`config.mk`:
```
export PLATFORM = ihp-sg13g2
export DESIGN_NAME = alarm_zone_ctrl_flat
export DESIGN_NICKNAME = d
export VERILOG_FILES = /design/src/rtl/alarm_zone_ctrl_pkg.sv /design/src/rtl/alarm_zone_ctrl_if.sv /design/src/rtl/alarm_zone_ctrl_timer.sv /design/src/rtl/alarm_zone_ctrl.sv /design/src/flat_wrapper.sv
export SDC_FILE = /design/constraint.sdc
export NUM_CORES = 1
export LEC_CHECK = 0
export ABC_AREA = 0
export BUFFER_PORTS_ARGS = -buffer_cell sg13g2_buf_1
export CAP_MARGIN = 20
export CORE_AREA = 20 20 83 86
export DETAILED_ROUTE_END_ITERATION = 8
export DIE_AREA = 0 0 103 106
export GPL_TIMING_DRIVEN = 0
export PLACE_DENSITY_LB_ADDON = 0.1
export SYNTH_ARGS = -nofsm -noshare
export SYNTH_HDL_FRONTEND = slang
export SYNTH_SLANG_ARGS = --single-unit
```
`constraint.sdc`:
```
create_clock -name clk -period 2.5 [get_ports clk]
set_input_delay 0.125 -clock clk [delete_from_list [all_inputs] [get_ports clk]]
set_output_delay 0.125 -clock clk [all_outputs]
set_load 0.01 [all_outputs]
```
`src/rtl/alarm_zone_ctrl_pkg.sv`:
```
// Shared types and constants for the zoned alarm controller.
// State encodings are fixed here so keypad/status logic can decode the state bus.
package alarm_zone_ctrl_pkg;

    localparam int STATE_W = 3;

    typedef enum logic [STATE_W-1:0] {
        S_DISARMED  = 3'd0,
        S_EXIT_DLY  = 3'd1,
        S_ARMED     = 3'd2,
        S_ENTRY_DLY = 3'd3,
        S_ALARM     = 3'd4,
        S_SILENCED  = 3'd5
    } state_t;

    // Doors occupy the low bits of the zone vector, windows sit above them.
    localparam int DOOR_BASE = 0;

    function automatic int max3(input int a, input int b, input int c);
        int m;
        m = (a > b) ? a : b;
        return (m > c) ? m : c;
    endfunction

endpackage

```
`src/rtl/alarm_zone_ctrl_if.sv`:
```
// Sensor/keypad/siren bundle between the alarm controller and its surroundings.
interface alarm_zone_ctrl_if
    import alarm_zone_ctrl_pkg::*;
#(
    parameter int N_DOORS   = 2,
    parameter int N_WINDOWS = 3
);
    logic                           arm_req;
    logic                           disarm_req;
    logic                           stay_mode;
    logic [N_DOORS-1:0]             doors;
    logic [N_WINDOWS-1:0]           windows;
    logic                           armed;
    logic                           secure;
    logic                           alarm;
    logic [STATE_W-1:0]             state;
    logic [N_DOORS+N_WINDOWS-1:0]   tripped;

    modport master (
        output arm_req, disarm_req, stay_mode, doors, windows,
        input  armed, secure, alarm, state, tripped
    );

    modport slave (
        input  arm_req, disarm_req, stay_mode, doors, windows,
        output armed, secure, alarm, state, tripped
    );
endinterface

```
`src/rtl/alarm_zone_ctrl_timer.sv`:
```
// Loadable down-counter that parks at zero; done is high while the count is zero.
module alarm_zone_ctrl_timer #(
    parameter int W = 4
) (
    input  logic         clk,
    input  logic         rst_n,
    input  logic         load,
    input  logic [W-1:0] load_val,
    input  logic         clear,
    output logic         done
);
    logic [W-1:0] count_reg;

    always_ff @(posedge clk or negedge rst_n) begin
        if (!rst_n) begin
            count_reg <= '0;
        end else if (clear) begin
            count_reg <= '0;
        end else if (load) begin
            count_reg <= load_val;
        end else if (count_reg != '0) begin
            count_reg <= count_reg - 1'b1;
        end
    end

    assign done = (count_reg == '0);
endmodule

```
`src/rtl/alarm_zone_ctrl.sv`:
```
// Zoned alarm controller: arming modes, exit/entry delays, time-limited siren
// and a sticky per-zone trip record. All outputs come straight from flops.
module alarm_zone_ctrl
    import alarm_zone_ctrl_pkg::*;
#(
    parameter int N_DOORS      = 2,
    parameter int N_WINDOWS    = 3,
    parameter int EXIT_CYCLES  = 16,
    parameter int ENTRY_CYCLES = 16,
    parameter int SIREN_CYCLES = 64
) (
    input  logic             clk,
    input  logic             rst_n,
    alarm_zone_ctrl_if.slave bus
);
    localparam int N_ZONES = N_DOORS + N_WINDOWS;
    localparam int TW      = $clog2(max3(EXIT_CYCLES, ENTRY_CYCLES, SIREN_CYCLES) + 1);

    // Timer is loaded with N-1 so the state is held for exactly N clocks.
    localparam logic [TW-1:0] EXIT_LOAD  = TW'(EXIT_CYCLES - 1);
    localparam logic [TW-1:0] ENTRY_LOAD = TW'(ENTRY_CYCLES - 1);
    localparam logic [TW-1:0] SIREN_LOAD = TW'(SIREN_CYCLES - 1);

    state_t               state_reg, state_next;
    logic                 mode_reg, mode_next;
    logic [N_ZONES-1:0]   tripped_reg, tripped_next;
    logic                 armed_reg, secure_reg, alarm_reg;

    logic [N_ZONES-1:0]   zones;
    logic [N_ZONES-1:0]   new_trips;
    logic                 any_door, any_window;
    logic                 tmr_load, tmr_clear, tmr_done;
    logic [TW-1:0]        tmr_val;

    assign zones      = {bus.windows, bus.doors};
    assign new_trips  = zones & ~tripped_reg;
    assign any_door   = |zones[DOOR_BASE +: N_DOORS];
    assign any_window = |bus.windows;

    alarm_zone_ctrl_timer #(.W(TW)) u_timer (
        .clk      (clk),
        .rst_n    (rst_n),
        .load     (tmr_load),
        .load_val (tmr_val),
        .clear    (tmr_clear),
        .done     (tmr_done)
    );

    always_ff @(posedge clk or negedge rst_n) begin
        if (!rst_n) begin
            state_reg   <= S_DISARMED;
            mode_reg    <= 1'b0;
            tripped_reg <= '0;
            armed_reg   <= 1'b0;
            secure_reg  <= 1'b0;
            alarm_reg   <= 1'b0;
        end else begin
            state_reg   <= state_next;
            mode_reg    <= mode_next;
            tripped_reg <= tripped_next;
            armed_reg   <= (state_next != S_DISARMED);
            secure_reg  <= (state_next == S_ARMED);
            alarm_reg   <= (state_next == S_ALARM);
        end
    end

    always_comb begin
        state_next   = state_reg;
        mode_next    = mode_reg;
        tripped_next = tripped_reg;
        tmr_load     = 1'b0;
        tmr_clear    = 1'b0;
        tmr_val      = '0;

        if (state_reg == S_DISARMED) begin
            // A simultaneous disarm cancels the arm; an open window blocks arming.
            if (bus.arm_req && !bus.disarm_req && !any_window) begin
                state_next   = S_EXIT_DLY;
                mode_next    = bus.stay_mode;
                tripped_next = '0;
                tmr_load     = 1'b1;
                tmr_val      = EXIT_LOAD;
            end
        end else if (bus.disarm_req) begin
            state_next = S_DISARMED;
            tmr_clear  = 1'b1;
        end else begin
            case (state_reg)
                S_EXIT_DLY: begin
                    if (tmr_done) state_next = S_ARMED;
                end
                S_ARMED: begin
                    if (any_window || (any_door && mode_reg)) begin
                        state_next   = S_ALARM;
                        tripped_next = tripped_reg | zones;
                        tmr_load     = 1'b1;
                        tmr_val      = SIREN_LOAD;
                    end else if (any_door) begin
                        state_next   = S_ENTRY_DLY;
                        tripped_next = tripped_reg | zones;
                        tmr_load     = 1'b1;
                        tmr_val      = ENTRY_LOAD;
                    end
                end
                S_ENTRY_DLY: begin
                    if (any_window) begin
                        state_next   = S_ALARM;
                        tripped_next = tripped_reg | zones;
                        tmr_load     = 1'b1;
                        tmr_val      = SIREN_LOAD;
                    end else if (tmr_done) begin
                        state_next = S_ALARM;
                        tmr_load   = 1'b1;
                        tmr_val    = SIREN_LOAD;
                    end
                end
                S_ALARM: begin
                    if (tmr_done) state_next = S_SILENCED;
                end
                S_SILENCED: begin
                    // Zones already on record stay quiet even if held open.
                    if (new_trips != '0) begin
                        state_next   = S_ALARM;
                        tripped_next = tripped_reg | new_trips;
                        tmr_load     = 1'b1;
                        tmr_val      = SIREN_LOAD;
                    end
                end
                default: state_next = S_DISARMED;
            endcase
        end
    end

    assign bus.state   = state_reg;
    assign bus.armed   = armed_reg;
    assign bus.secure  = secure_reg;
    assign bus.alarm   = alarm_reg;
    assign bus.tripped = tripped_reg;
endmodule
```
`src/flat_wrapper.sv`:
```
// flat-port wrapper written by rule: the top's interface ports become plain ports
module alarm_zone_ctrl_flat import alarm_zone_ctrl_pkg::*;
#(
    parameter int N_DOORS      = 2,
    parameter int N_WINDOWS    = 3,
    parameter int EXIT_CYCLES  = 16,
    parameter int ENTRY_CYCLES = 16,
    parameter int SIREN_CYCLES = 64
)
  (clk, rst_n, bus_arm_req, bus_disarm_req, bus_stay_mode, bus_doors, bus_windows, bus_armed, bus_secure, bus_alarm, bus_state, bus_tripped);
  alarm_zone_ctrl_if #(.N_DOORS(N_DOORS), .N_WINDOWS(N_WINDOWS)) bus_i ();
  input  logic clk;
  input  logic rst_n;
  input wire logic [$bits(bus_i.arm_req)-1:0] bus_arm_req;
  input wire logic [$bits(bus_i.disarm_req)-1:0] bus_disarm_req;
  input wire logic [$bits(bus_i.stay_mode)-1:0] bus_stay_mode;
  input wire logic [$bits(bus_i.doors)-1:0] bus_doors;
  input wire logic [$bits(bus_i.windows)-1:0] bus_windows;
  output wire logic [$bits(bus_i.armed)-1:0] bus_armed;
  output wire logic [$bits(bus_i.secure)-1:0] bus_secure;
  output wire logic [$bits(bus_i.alarm)-1:0] bus_alarm;
  output wire logic [$bits(bus_i.state)-1:0] bus_state;
  output wire logic [$bits(bus_i.tripped)-1:0] bus_tripped;
  assign bus_i.arm_req = bus_arm_req;
  assign bus_i.disarm_req = bus_disarm_req;
  assign bus_i.stay_mode = bus_stay_mode;
  assign bus_i.doors = bus_doors;
  assign bus_i.windows = bus_windows;
  assign bus_armed = bus_i.armed;
  assign bus_secure = bus_i.secure;
  assign bus_alarm = bus_i.alarm;
  assign bus_state = bus_i.state;
  assign bus_tripped = bus_i.tripped;
  alarm_zone_ctrl #(.N_DOORS(N_DOORS), .N_WINDOWS(N_WINDOWS), .EXIT_CYCLES(EXIT_CYCLES), .ENTRY_CYCLES(ENTRY_CYCLES), .SIREN_CYCLES(SIREN_CYCLES)) u_core (.clk(clk), .rst_n(rst_n), .bus(bus_i));
endmodule
```
==> results.md, run 1 <==
* Post-DP HPWL at 2900 um
* Sequential-to-total area share from yosys stat at a little under half
* Setup violators final at 0
* Resize count post-CTS at 0
* Ports at 21
* Final WS setup at about 1.3 ns
* Kind of critical path: register to register
* Net count, final at around 170
* Layout area overhead at 11.2%
* Main flop type after synthesis: dfrbpq_1
* Worst hold path class: primary input to register
* Hold depth at 2
* Final period utilization at 48.9%
* Number of flip-flops in the largest register at 7
* Die width at a little over 100 um
* Worst Path Required at approximately 2.6 ns
* Post-Syn Nets at 143
* Mapped Cells at 133
* GRT overflow at 0
* PwrDens at 406 mW/mm^2
* Hold path start: bus_stay_mode
* H-tree levels at 2
* Worst Reg2Reg Path Length in Cells at 6
* R2R Path End: u_core.bus.tripped[4]$_DFFE_PN0P_
* Post-Place Worst Slack at ~1.3 ns
* Setup TNS at 0 ns
* Via count at between 1k and 1.5k
* Max-fanout violation count at 0
* Total power at 0.908 mW
* Post-route ant nets at 0
* Relative slew slack at 88.5%
* Final hold vios at 0
* Most frequent cell after synthesis: dfrbpq_1
* Post-synth top area share at between 40% and 50%
* Mean post-synth cell area at around 15 sq um
* Row Count at 16
* Post-synthesis instance area at ~0.0020 sq mm
* Final instance area at between 0.002 and 0.0025 sq mm
* Worst Setup End Kind: register
* #FFs+latches synth at 19
* Unique masters post-synth at 30
* Largest net degree at the start of global routing at 9
* Routed len/inst at 22.6 um
* Core Box Area at around 0.0038 sq mm
* DRC violation count after routing at 0
* RSZ-0062 raised after global routing: no
* Post-CTS Repair Setup Buffers at 0
* Initial Util at a little over half
* Vias in the first global route at around 1.0k
* Critical Path Source Type: register
* Post-synth top cells: dfrbpq_1 (19), inv_1 (16), o21ai_1 (15), a21oi_1 (13), nand2_1 (12)
* Minimum clock period at 1.22 ns
* Port Buffer Count at 20
* First-pass GRT wire length at about 6000 um
* CTS tree: done
* Ant. Diodes at 0
* Die span in y at around 110 um
* Dpl cell area at 0.00219 sq mm
* Vias per cell at ~6.2
* Antenna violations before repair at 0
* Total CTS buffers at 5
* DRT iter0 DRCs at 80
* MaxCap Viol Count at 0
* CTS root buffer: buf_2
* Status: finished, final reports clean
* Taps Inserted at 0
* Hold endpoint: u_core.mode_reg$_DFFE_PN0P_
* Synth area leader: dfrbpq_1
* Critical path arrival at roughly 1.3 ns
* Total Wirelength at 3680 um
* CTS clk-pin slew, worst paths at around 0.050 ns
* Final Max Slew Viols at 0
* Die area at between 0.01 and 0.015 sq mm
* Ratio of cells with drive above 1 in the final layout at approximately an eighth
* Gr usage total at a little over 5%
* Reg-to-reg startpoint: u_core.bus.state[1]$_DFF_PN0_
* Max IR drop VDD at 0.00316 V
* Fmax achieved at roughly 820 MHz
* Hold_ws at approximately 0.12 ns
* R2r setup slk at between 1 and 1.5 ns
* Clock Tree Buf Depth at 2
* Crit Path Max Fanout at 8
* Syn. warnings at 1
* Worst-Margin Slew at a little under 0.3 ns
* Layout Skew at about 0.0073 ns
* Clock sinks at 19
* Gpl congestion at ~0.5
* Worst skew pair latency at ~0.19 ns
* Area contributors post-synth: dfrbpq_1 (46%), o21ai_1 (6.8%), a21oi_1 (5.9%), inv_1 (4.3%), nand2_1 (4.3%)
* DR pass1 iterations at 4
* Lkg Pwr at 103 nW
* Hold-fix buffers, CTS at 0
-- per-stage QoR --
step	instances	utilization, %
2_1_floorplan	133	-
3_3_place_gp	153	57.2
3_5_place_dp	157	57.9
4_1_cts	163	59.3
5_1_grt	163	59.3
6_report	163	59.3
-- logic make-up (layout without fill, tap and decap cells) --
| family | count (synthesis) | after routing | share of synthesized area (%) |
|---|---|---|---|
| XOR/XNOR | 3 | 3 | 2.16 |
| AND/OR/NAND/NOR | 55 | 55 | 26.2 |
| multiplexers | 1 | 1 | 0.902 |
| buffers and inverters | 18 | 48 | 5.77 |
| AO/OA/AOI/OAI | 37 | 37 | 18.7 |
| flip-flops | 19 | 19 | 46.3 |
-- per-layer routing --
layer | GRT usage (%) | wire, um | up-vias | part of all wire [%]
Metal1 | - | - | 526 | -
Metal2 | 13.2 | 1890 | 456 | 51
Metal3 | 8.10 | 1670 | 25 | 45
Metal4 | 0 | 130 | 0 | 3.5
Metal5 | 0 | 0 | - | 0
-- power by group --
part	switching, mW	internal (mW)	total, mW
combinational	0.118	0.110	0.228
clock	0.0628	0.0409	0.104
sequential	0.0462	0.530	0.577
-- area by class of cell --
class                      instances  area (sq um)
sequential                        19           931
timing repair buffer              24           174
multi-input combinational         96           965
clock buffer                       5          45.4
clock inverter                     1          5.44
buffer                             2          29.0
fill                             220          1540
inverter                          16          87.1
-- placed cells by master, fill, tap and decap left out, types with 2 or more instances in the layout --
cell type and n:
buf_1 24, dfrbpq_1 19, inv_1 17, o21ai_1 15, a21oi_1 13, nand2_1 12, nor2_1 9, nand3_1 7
nor2b_1 5, nand2b_1 5, buf_2 5, nor3_2 3, a21oi_2 3, buf_4 2, and2_1 2, a22oi_1 2
xnor2_1 2, a221oi_1 2, nor3_1 2, and4_1 2
-- worst max-delay path by stage --
stage | from | end | slack (ns) | cells past startpoint
2_1_floorplan | u_core.u_timer.count_reg[0]$_DFFE_PN0P_ | u_core.u_timer.count_reg[6]$_DFFE_PN0P_ | 1.50 | 6
3_3_place_gp | bus_windows[1] | u_core.u_timer.count_reg[6]$_DFFE_PN0P_ | 1.32 | 6
3_5_place_dp | u_core.bus.state[1]$_DFF_PN0_ | u_core.bus.tripped[4]$_DFFE_PN0P_ | 1.30 | 6
4_1_cts | u_core.bus.state[1]$_DFF_PN0_ | u_core.bus.tripped[4]$_DFFE_PN0P_ | 1.26 | 6
5_1_grt | u_core.bus.state[1]$_DFF_PN0_ | u_core.bus.tripped[4]$_DFFE_PN0P_ | 1.17 | 6
6_report | u_core.bus.state[1]$_DFF_PN0_ | u_core.bus.tripped[4]$_DFFE_PN0P_ | 1.28 | 6
-- worst max-delay path, stage by stage, from the launching register on --
cell	delay, ns
dfrbpq_1	0.19
buf_1	0.14
nor2_1	0.16
nand3_1	0.16
a21oi_2	0.12
o21ai_1	0.19
o21ai_1	0.14
(Power assumes the default switching activity.)
==> inputs of run 2 (changes only) <==
CORE_AREA = not set   (was 20 20 83 86)
CORE_MARGIN = 20   (was not set)
CORE_UTILIZATION = 50   (was not set)
DIE_AREA = not set   (was 0 0 103 106)
clock period = 1.1 ns   (was 2.5 ns; I/O delays follow)
==> run 2 against run 1 <==
Net effect:
- clock power increased by 120%
- total power up 140%
- highest routed layer unchanged
- setup slack got worse by 1.2 ns
- critical path depth increased by 1
- global-route usage about the same
- via count is 3.7% higher
- combinational power grew to 2.7 times the previous value
- register-to-register slack lost 1.2 ns
- die area down 2.0%
- worst hold slack worse by 0.069 ns
==> results.md, run 2 (synthesis results as in run 1) <==
* Antenna violations before repair at 0 (unchanged)
* Largest net degree at the start of global routing at 9 (unchanged)
* Total CTS buffers at 5 (unchanged)
* Port Buffer Count at 20 (unchanged)
* Crit Path Max Fanout at 7 (-1)
* Critical path arrival at 1.14 ns (-0.13 ns)
* Die area at 0.0107 sq mm (-2.0%)
* Die width at 103 um (+0.42%)
* CTS root buffer: buf_2
* GRT overflow at 0 (unchanged)
* Worst-Margin Slew at 0.261 ns (-0.0283 ns)
* Clock sinks at 19 (unchanged)
* Sw Pwr at 0.549 mW (+140%)
* Worst Setup End Kind: register
* Status: finished, final reports clean
* Via count at 1044 (+3.7%)
* Sw Ratio at 25.2% (+0.21 points)
* PwrDens at 895 mW/mm^2 (+120%)
* H-tree levels at 2 (unchanged)
* Gr usage total at 5.14% (-0.0078 points)
* Ant. Diodes at 0 (unchanged)
* Layout area overhead at 21.0%
* Gpl congestion at 0.497 (-2.2%)
* DRT iter0 DRCs at 67 (-16%)
* Commonest cells after routing, fill and taps aside: buf_1 (37), o21ai_1 (15), inv_1 (15), dfrbpq_1 (13)
* Initial Util at 52.9% (-0.41 points)
* Final hold vios at 0 (unchanged)
* Total Wirelength at 3890 um (+5.7%)
* Worst Path Required at 1.18 ns (-1.37 ns)
* Most common library cell in the layout ignoring fill and taps: buf_1
* Layout Skew at 0.00585 ns (-0.00145 ns)
* Core Box Area at 0.00380 sq mm (+0.77%)
* RSZ-0062 raised after global routing: yes
* Final Max Slew Viols at 0 (unchanged)
* Minimum clock period at 1.06 ns (-0.167 ns)
* Setup violators final at 0 (unchanged)
* CTS tree: done
* Post-route ant nets at 0 (unchanged)
* Max-fanout violation count at 0 (unchanged)
* Fill cells at 200 (-9.1%)
* Number of flip-flops in the largest register at 7 (unchanged)
* MaxCap Viol Count at 0 (unchanged)
* CTS clk-pin slew, worst paths at 0.06 ns (about the same)
* Kind of critical path: register to register
* Fmax achieved at 947 MHz (+16%)
* Row Count at 16 (unchanged)
* Routed len/inst at 21.8 um (-3.7%)
* First-pass GRT wire length at 5910 um (-2.6%)
* Placed cells at 157 (unchanged)
* Net count, final at 190 (+9.2%)
* Lkg Pwr at 98.0 nW (-5.1%)
* Die span in y at 103 um (-2.4%)
* Ports at 21 (unchanged)
* Vias per cell at 5.83 (-5.6%)
* Clock power share at 10.7% (-0.7 points)
* Final period utilization at 96.0% (+47 points)
* Worst hold path class: primary input to register
* Taps Inserted at 0 (unchanged)
* Max IR drop VDD at 0.00693 V (+120%)
* Post-DP HPWL at 2870 um (-1.1%)
* Gate power share at 28.7% (+3.6 points)
* Relative slew slack at 89.6% (+1.1 points)
* Clock Tree Buf Depth at 2 (unchanged)
* Setup TNS at 0 ns (unchanged)
* DRC violation count after routing at 0 (unchanged)
* Vias in the first global route at 990 (-5.4%)
* Critical Path Source Type: register
* DR pass1 iterations at 4 (unchanged)
* Hold-fix buffers, CTS at 0 (unchanged)
* Internal power at 1.63 mW (+140%)
* Flop pwr share at 60.6% (-2.9 points)
* Worst skew pair latency at 0.19 ns (about the same)
* Ratio of cells with drive above 1 in the final layout at 20.7% (+9.0 points)
* Non-filler instance count after layout at 179 (+9.8%)
## run 2: critical path: stages (launching register included)
cell	delay, ns
dfrbpq_2	0.20
or3_1	0.16
buf_8	0.09
nand2b_2	0.16
buf_1	0.11
buf_1	0.10
a21oi_1	0.08
o21ai_1	0.06
## run 2: timing repair
action	4_1_cts	5_1_grt
pin swaps	3	11
endpoints found under the setup margin	14	14
resized for setup	3	16
endpoints found under the hold margin	0	0
gates cloned	0	0
setup buffers	3	13
## run 2: per-layer routing
| metal | wire length (um) | GRT usage (%) | vias to the layer above |
|---|---|---|---|
| Metal1 | - | - | 560 |
| Metal4 | 151 | 0 | 0 |
| Metal5 | 0 | 0 | - |
| Metal2 | 2280 | 14.3 | 455 |
| Metal3 | 1460 | 7.23 | 29 |
## run 2: power by group through the flow
stage	registers [mW]	clock network (mW)	logic (mW)
after floorplan	1.32	0	0.366
after global placement	1.31	0	0.504
after detailed placement	1.32	0	0.525
after CTS	1.31	0.244	0.542
after global routing	1.34	0.270	0.698
final	1.32	0.232	0.626
## run 2: cell type report
| class | count | area [sq um] | area share [%] |
|---|---|---|---|
| buffer | 2 | 38.1 | 1.56 |
| clock buffer | 5 | 45.4 | 1.86 |
| clock inverter | 1 | 5.44 | 0.224 |
| inverter | 16 | 90.7 | 3.73 |
| multi-input combinational | 96 | 998 | 41.0 |
| sequential | 19 | 942 | 38.7 |
| timing repair buffer | 40 | 316 | 13.0 |
## run 2: worst paths after layout
| kind | end | startpoint | slack (ns) | cells after the start |
|---|---|---|---|---|
| min | u_core.mode_reg$_DFFE_PN0P_ | bus_stay_mode | 0.05 | 2 |
| max reg2reg | u_core.u_timer.count_reg[5]$_DFFE_PN0P_ | u_core.u_timer.count_reg[1]$_DFFE_PN0P_ | 0.04 | 7 |
| max | u_core.u_timer.count_reg[5]$_DFFE_PN0P_ | u_core.u_timer.count_reg[1]$_DFFE_PN0P_ | 0.04 | 7 |
| max in group asynchronous | u_core.bus.secure$_DFF_PN0_ | rst_n | 0.61 | 3 |
| min in group asynchronous | u_core.u_timer.count_reg[0]$_DFFE_PN0P_ | rst_n | 0.17 | 2 |
| min reg2reg | u_core.u_timer.count_reg[6]$_DFFE_PN0P_ | u_core.u_timer.count_reg[6]$_DFFE_PN0P_ | 0.30 | 1 |
## run 2: through the flow
stage | cell area, sq um | util (%) | hold slack [ns] | total power [mW] | setup WS, ns
after floorplan | 2010 | - | 0.152 | 1.69 | 0.0981
after global placement | 2160 | 56.7 | 0.252 | 1.82 | -0.0121
after detailed placement | 2190 | 57.5 | 0.252 | 1.84 | -0.0807
after CTS | 2280 | 59.8 | 0.0465 | 2.09 | 0.00176
after global routing | 2430 | 64.0 | 0.0389 | 2.31 | -0.0320
final | 2430 | 64.0 | 0.0523 | 2.18 | 0.0436
==> inputs of run 3 (changes only) <==
ABC_AREA = 1   (was 0)
CORE_UTILIZATION = 49   (was 50)
==> run 3 against run 2 <==
Net effect:
- maximum frequency shrank 15%
- the run now ends with setup timing unresolved
- via count shrank 3.0%
- setup slack lost 0.18 ns
- critical endpoint unchanged
- final area grew 0.37%
- cell count grew 3.9%
==> results.md, run 3 <==
* Post-synth top cells: nand2_1 (24), inv_1 (21), dfrbpq_1 (19), a21oi_1 (16)
* Final period utilization at 113% (+17 points)
* Flop pwr share at 59.2% (-1.4 points)
* Final hold vios at 0 (unchanged)
* DRC violation count after routing at 0 (unchanged)
* Number of flip-flops in the largest register at 7 (unchanged)
* Most frequent cell after synthesis: nand2_1
* Total CTS buffers at 5 (unchanged)
* CTS clk-pin slew, worst paths at 0.05 ns (about the same)
* Worst Setup SP: u_core.u_timer.count_reg[1]$_DFFE_PN0P_
* Port Buffer Count at 20 (unchanged)
* Reg-to-reg startpoint: u_core.u_timer.count_reg[1]$_DFFE_PN0P_
* Crit Path Max Fanout at 4 (-3)
* Die area at 0.0105 sq mm (-2.1%)
* Routed len/inst at 20.0 um (-8.2%)
* Row Count at 15 (-1)
* CTS tree: done
* Critical path's most frequent cell: nand2_2
* Gr usage total at 5.05% (-0.084 points)
* DRT iter0 DRCs at 100 (+49%)
* Clock Tree Buf Depth at 2 (unchanged)
* Mapped Cells at 133 (unchanged)
* Gpl congestion at 0.493 (-0.64%)
* Final WS setup at -0.138 ns (-0.182 ns)
* Ports at 21 (unchanged)
* Sw Ratio at 24.0% (-1.2 points)
* Post-synthesis compound-gate area fraction at 10.9% (-7.8 points)
* Worst Setup End Kind: register
* RSZ-0062 raised after global routing: yes
* FF/Latch Area at 938 sq um (-0.39%)
* Synth area leader: dfrbpq_1
* Final Max Slew Viols at 0 (unchanged)
* Max IR drop VDD at 0.00628 V (-9.5%)
* PwrDens at 864 mW/mm^2 (-3.5%)
* GRT overflow at 0 (unchanged)
* Hold_ws at 0.0246 ns (-0.0277 ns)
* Fmax achieved at 807 MHz (-15%)
* Critical path arrival at 1.30 ns (+0.16 ns)
* Non-filler instance count after layout at 186 (+3.9%)
* Worst-Margin Slew at 0.229 ns (-0.0327 ns)
* Placed cells at 156 (-0.64%)
* Highest metal layer with signal wires: Metal5
* Kind of critical path: register to register
* Largest family of logic cells by synthesized area: simple AND/OR/NAND/NOR gates
* Metal4 Wirelength at 132 um (-13%)
* Ratio of cells with drive above 1 in the final layout at 27.4% (+6.7 points)
* CTS root buffer: buf_2
* Vias per cell at 5.45 (-6.6%)
* Total power at 2.11 mW (-3.1%)
* CP max-delay cell: dfrbpq_2
* Slowest stage delay, CP at 0.19 ns (about the same)
* First-pass GRT wire length at 5750 um (-2.8%)
* Taps Inserted at 0 (unchanged)
* Post-synthesis xor/xnor area fraction at 2.29% (+0.12 points)
* Worst hold path class: primary input to register
* Largest net degree at the start of global routing at 9 (unchanged)
* Syn. warnings at 1 (unchanged)
* Net count, final at 197 (+3.7%)
* R2r setup slk at -0.14 ns (-0.18 ns)
* Multi-input logic area at 953 sq um (-4.5%)
* Most common library cell in the layout ignoring fill and taps: buf_1
* Layout Skew at 0.00505 ns (-0.000797 ns)
* Mean post-synth cell area at 14.3 sq um (-5.4%)
* Setup violators final at 16 (+16)
* Die width at 102 um (-1.1%)
* Mux cell area share after synthesis at 0.953% (+0.052 points)
* Critical Path Source Type: register
* Hold path start: bus_disarm_req
* Relative slew slack at 90.9% (+1.3 points)
* Post-DP HPWL at 2640 um (-8.1%)
* Post-Syn Nets at 143 (unchanged)
* Main flop type after synthesis: dfrbpq_1
* Internal power at 1.60 mW (-1.6%)
* Die span in y at 102 um (-1.1%)
* Worst skew pair latency at 0.18 ns (about the same)
* Post-synth top area share at 48.9% (+2.6 points)
* Unique masters post-synth at 23 (-23%)
* Antenna violations before repair at 0 (unchanged)
* Via count at 1013 (-3.0%)
* H-tree levels at 2 (unchanged)
* Post-synthesis instance area at 0.00190 sq mm (-5.4%)
* Minimum clock period at 1.24 ns (+0.182 ns)
* Ant. Diodes at 0 (unchanged)
* Worst Path Required at 1.16 ns (-0.02 ns)
* Post-route ant nets at 0 (unchanged)
* Metal3 WL at 1340 um (-8.4%)
* Core Box Area at 0.00351 sq mm (-7.7%)
* Crit-path leading delay family: simple AND/OR/NAND/NOR gates
* Vias in the first global route at 990 (unchanged)
* MaxCap Viol Count at 0 (unchanged)
* Area contributors post-synth: dfrbpq_1 (49%), nand2_1 (9.2%), a21oi_1 (7.6%), inv_1 (6.0%), nand4_1 (4.0%)
* Fill cells at 172 (-14%)
* Initial Util at 54.2% (+1.3 points)
* Commonest cells after routing, fill and taps aside: buf_1 (45), inv_1 (20), dfrbpq_1 (15), nand2_1 (14), nand2_2 (13)
* Post-Place Worst Slack at -0.276 ns (-0.195 ns)
* Crit path cell chain: nor2_2 -> nand3_1 -> nor2b_2 -> nand3_1 -> buf_4 -> buf_1 -> nand2_2 -> nand2_2 -> nand3_1 -> nand2_2 -> nand2_2 -> nor3_2 -> a21oi_1
* Simple-gate share of the synthesized area at 29.5% (+3.2 points)
* Sw Pwr at 0.508 mW (-7.6%)
* DRT Metal2 WL at 2230 um (-2.3%)
* #FFs+latches synth at 19 (unchanged)
* Clock sinks at 19 (unchanged)
* Max-fanout violation count at 0 (unchanged)
* Status: finished, violations left
* Clock power share at 11.0% (+0.3 points)
* Lkg Pwr at 79.9 nW (-18%)
* Layout area overhead at 28.4%
* Violated checks: setup timing
* Sequential-to-total area share from yosys stat at 48.9% (+2.6 points)
* DR pass1 iterations at 4 (unchanged)
* Gate power share at 29.8% (+1.1 points)
* Crit path buf inv count at 2 (-1)
* Total Wirelength at 3710 um (-4.6%)
## run 3: final timing paths
path / to / cells after the start
worst max-delay path: u_core.u_timer.count_reg[5]$_DFFE_PN0P_ / 13
worst min-delay path: u_core.bus.state[2]$_DFF_PN0_ / 2
worst max register to register: u_core.u_timer.count_reg[5]$_DFFE_PN0P_ / 13
worst min register to register: u_core.u_timer.count_reg[6]$_DFFE_PN0P_ / 2
max in group asynchronous: u_core.u_timer.count_reg[4]$_DFFE_PN0P_ / 3
min in group asynchronous: u_core.bus.state[2]$_DFF_PN0_ / 2
## run 3: worst reg2reg max path, stage by stage, from the launching register on
cell	delay, ns
dfrbpq_2	0.19
nor2_2	0.07
nand3_1	0.12
nor2b_2	0.07
nand3_1	0.08
buf_4	0.10
buf_1	0.07
nand2_2	0.03
nand2_2	0.06
nand3_1	0.07
nand2_2	0.07
nand2_2	0.07
nor3_2	0.05
a21oi_1	0.06
## run 3: power by group through the flow
| stage | registers, mW | logic, mW | clock network [mW] |
|---|---|---|---|
| after floorplan | 1.27 | 0.344 | 0 |
| after global placement | 1.26 | 0.466 | 0 |
| after detailed placement | 1.26 | 0.490 | 0 |
| after CTS | 1.25 | 0.604 | 0.240 |
| after global routing | 1.26 | 0.714 | 0.270 |
| final | 1.25 | 0.630 | 0.231 |
## run 3: area by class of cell
class	instances	area share (%)
Buffer	2	1.19
Clock buffer	5	1.86
Clock inverter	1	0.223
Inverter	22	5.27
Multi-Input combinational cell	90	39.0
Sequential cell	19	38.4
Timing Repair Buffer	47	14.1
## run 3: repair_timing
action                                 CTS  global route
setup buffers                           17             7
endpoints found under the hold margin    0             0
pin swaps                                7             8
setup endpoints to repair               18            18
hold buffers                             0             0
gates resized for setup                 23            12
## run 3: logic make-up after synthesis
family | count (synthesis)
mux | 1
xor+xnor | 3
flops | 19
simple gates | 64
buf+inv | 24
compound gates | 22
## run 3: stage by stage
| stage | util (%) | instance area [sq um] | TNS (ns) |
|---|---|---|---|
| 6_report | 69.6 | 2440 | -1.54 |
| 5_1_grt | 69.6 | 2440 | -2.92 |
| 4_1_cts | 66.9 | 2350 | -0.800 |
| 3_5_place_dp | 59.1 | 2080 | -3.69 |
| 3_3_place_gp | 58.5 | 2050 | -2.87 |
| 2_1_floorplan | - | 1910 | -0.758 |
## run 3: per-layer routing
layer   GRT usage, %  vias up
Metal5             0        -
Metal4         0.138        2
Metal3          6.57       23
Metal2          14.6      428
Metal1             -      560
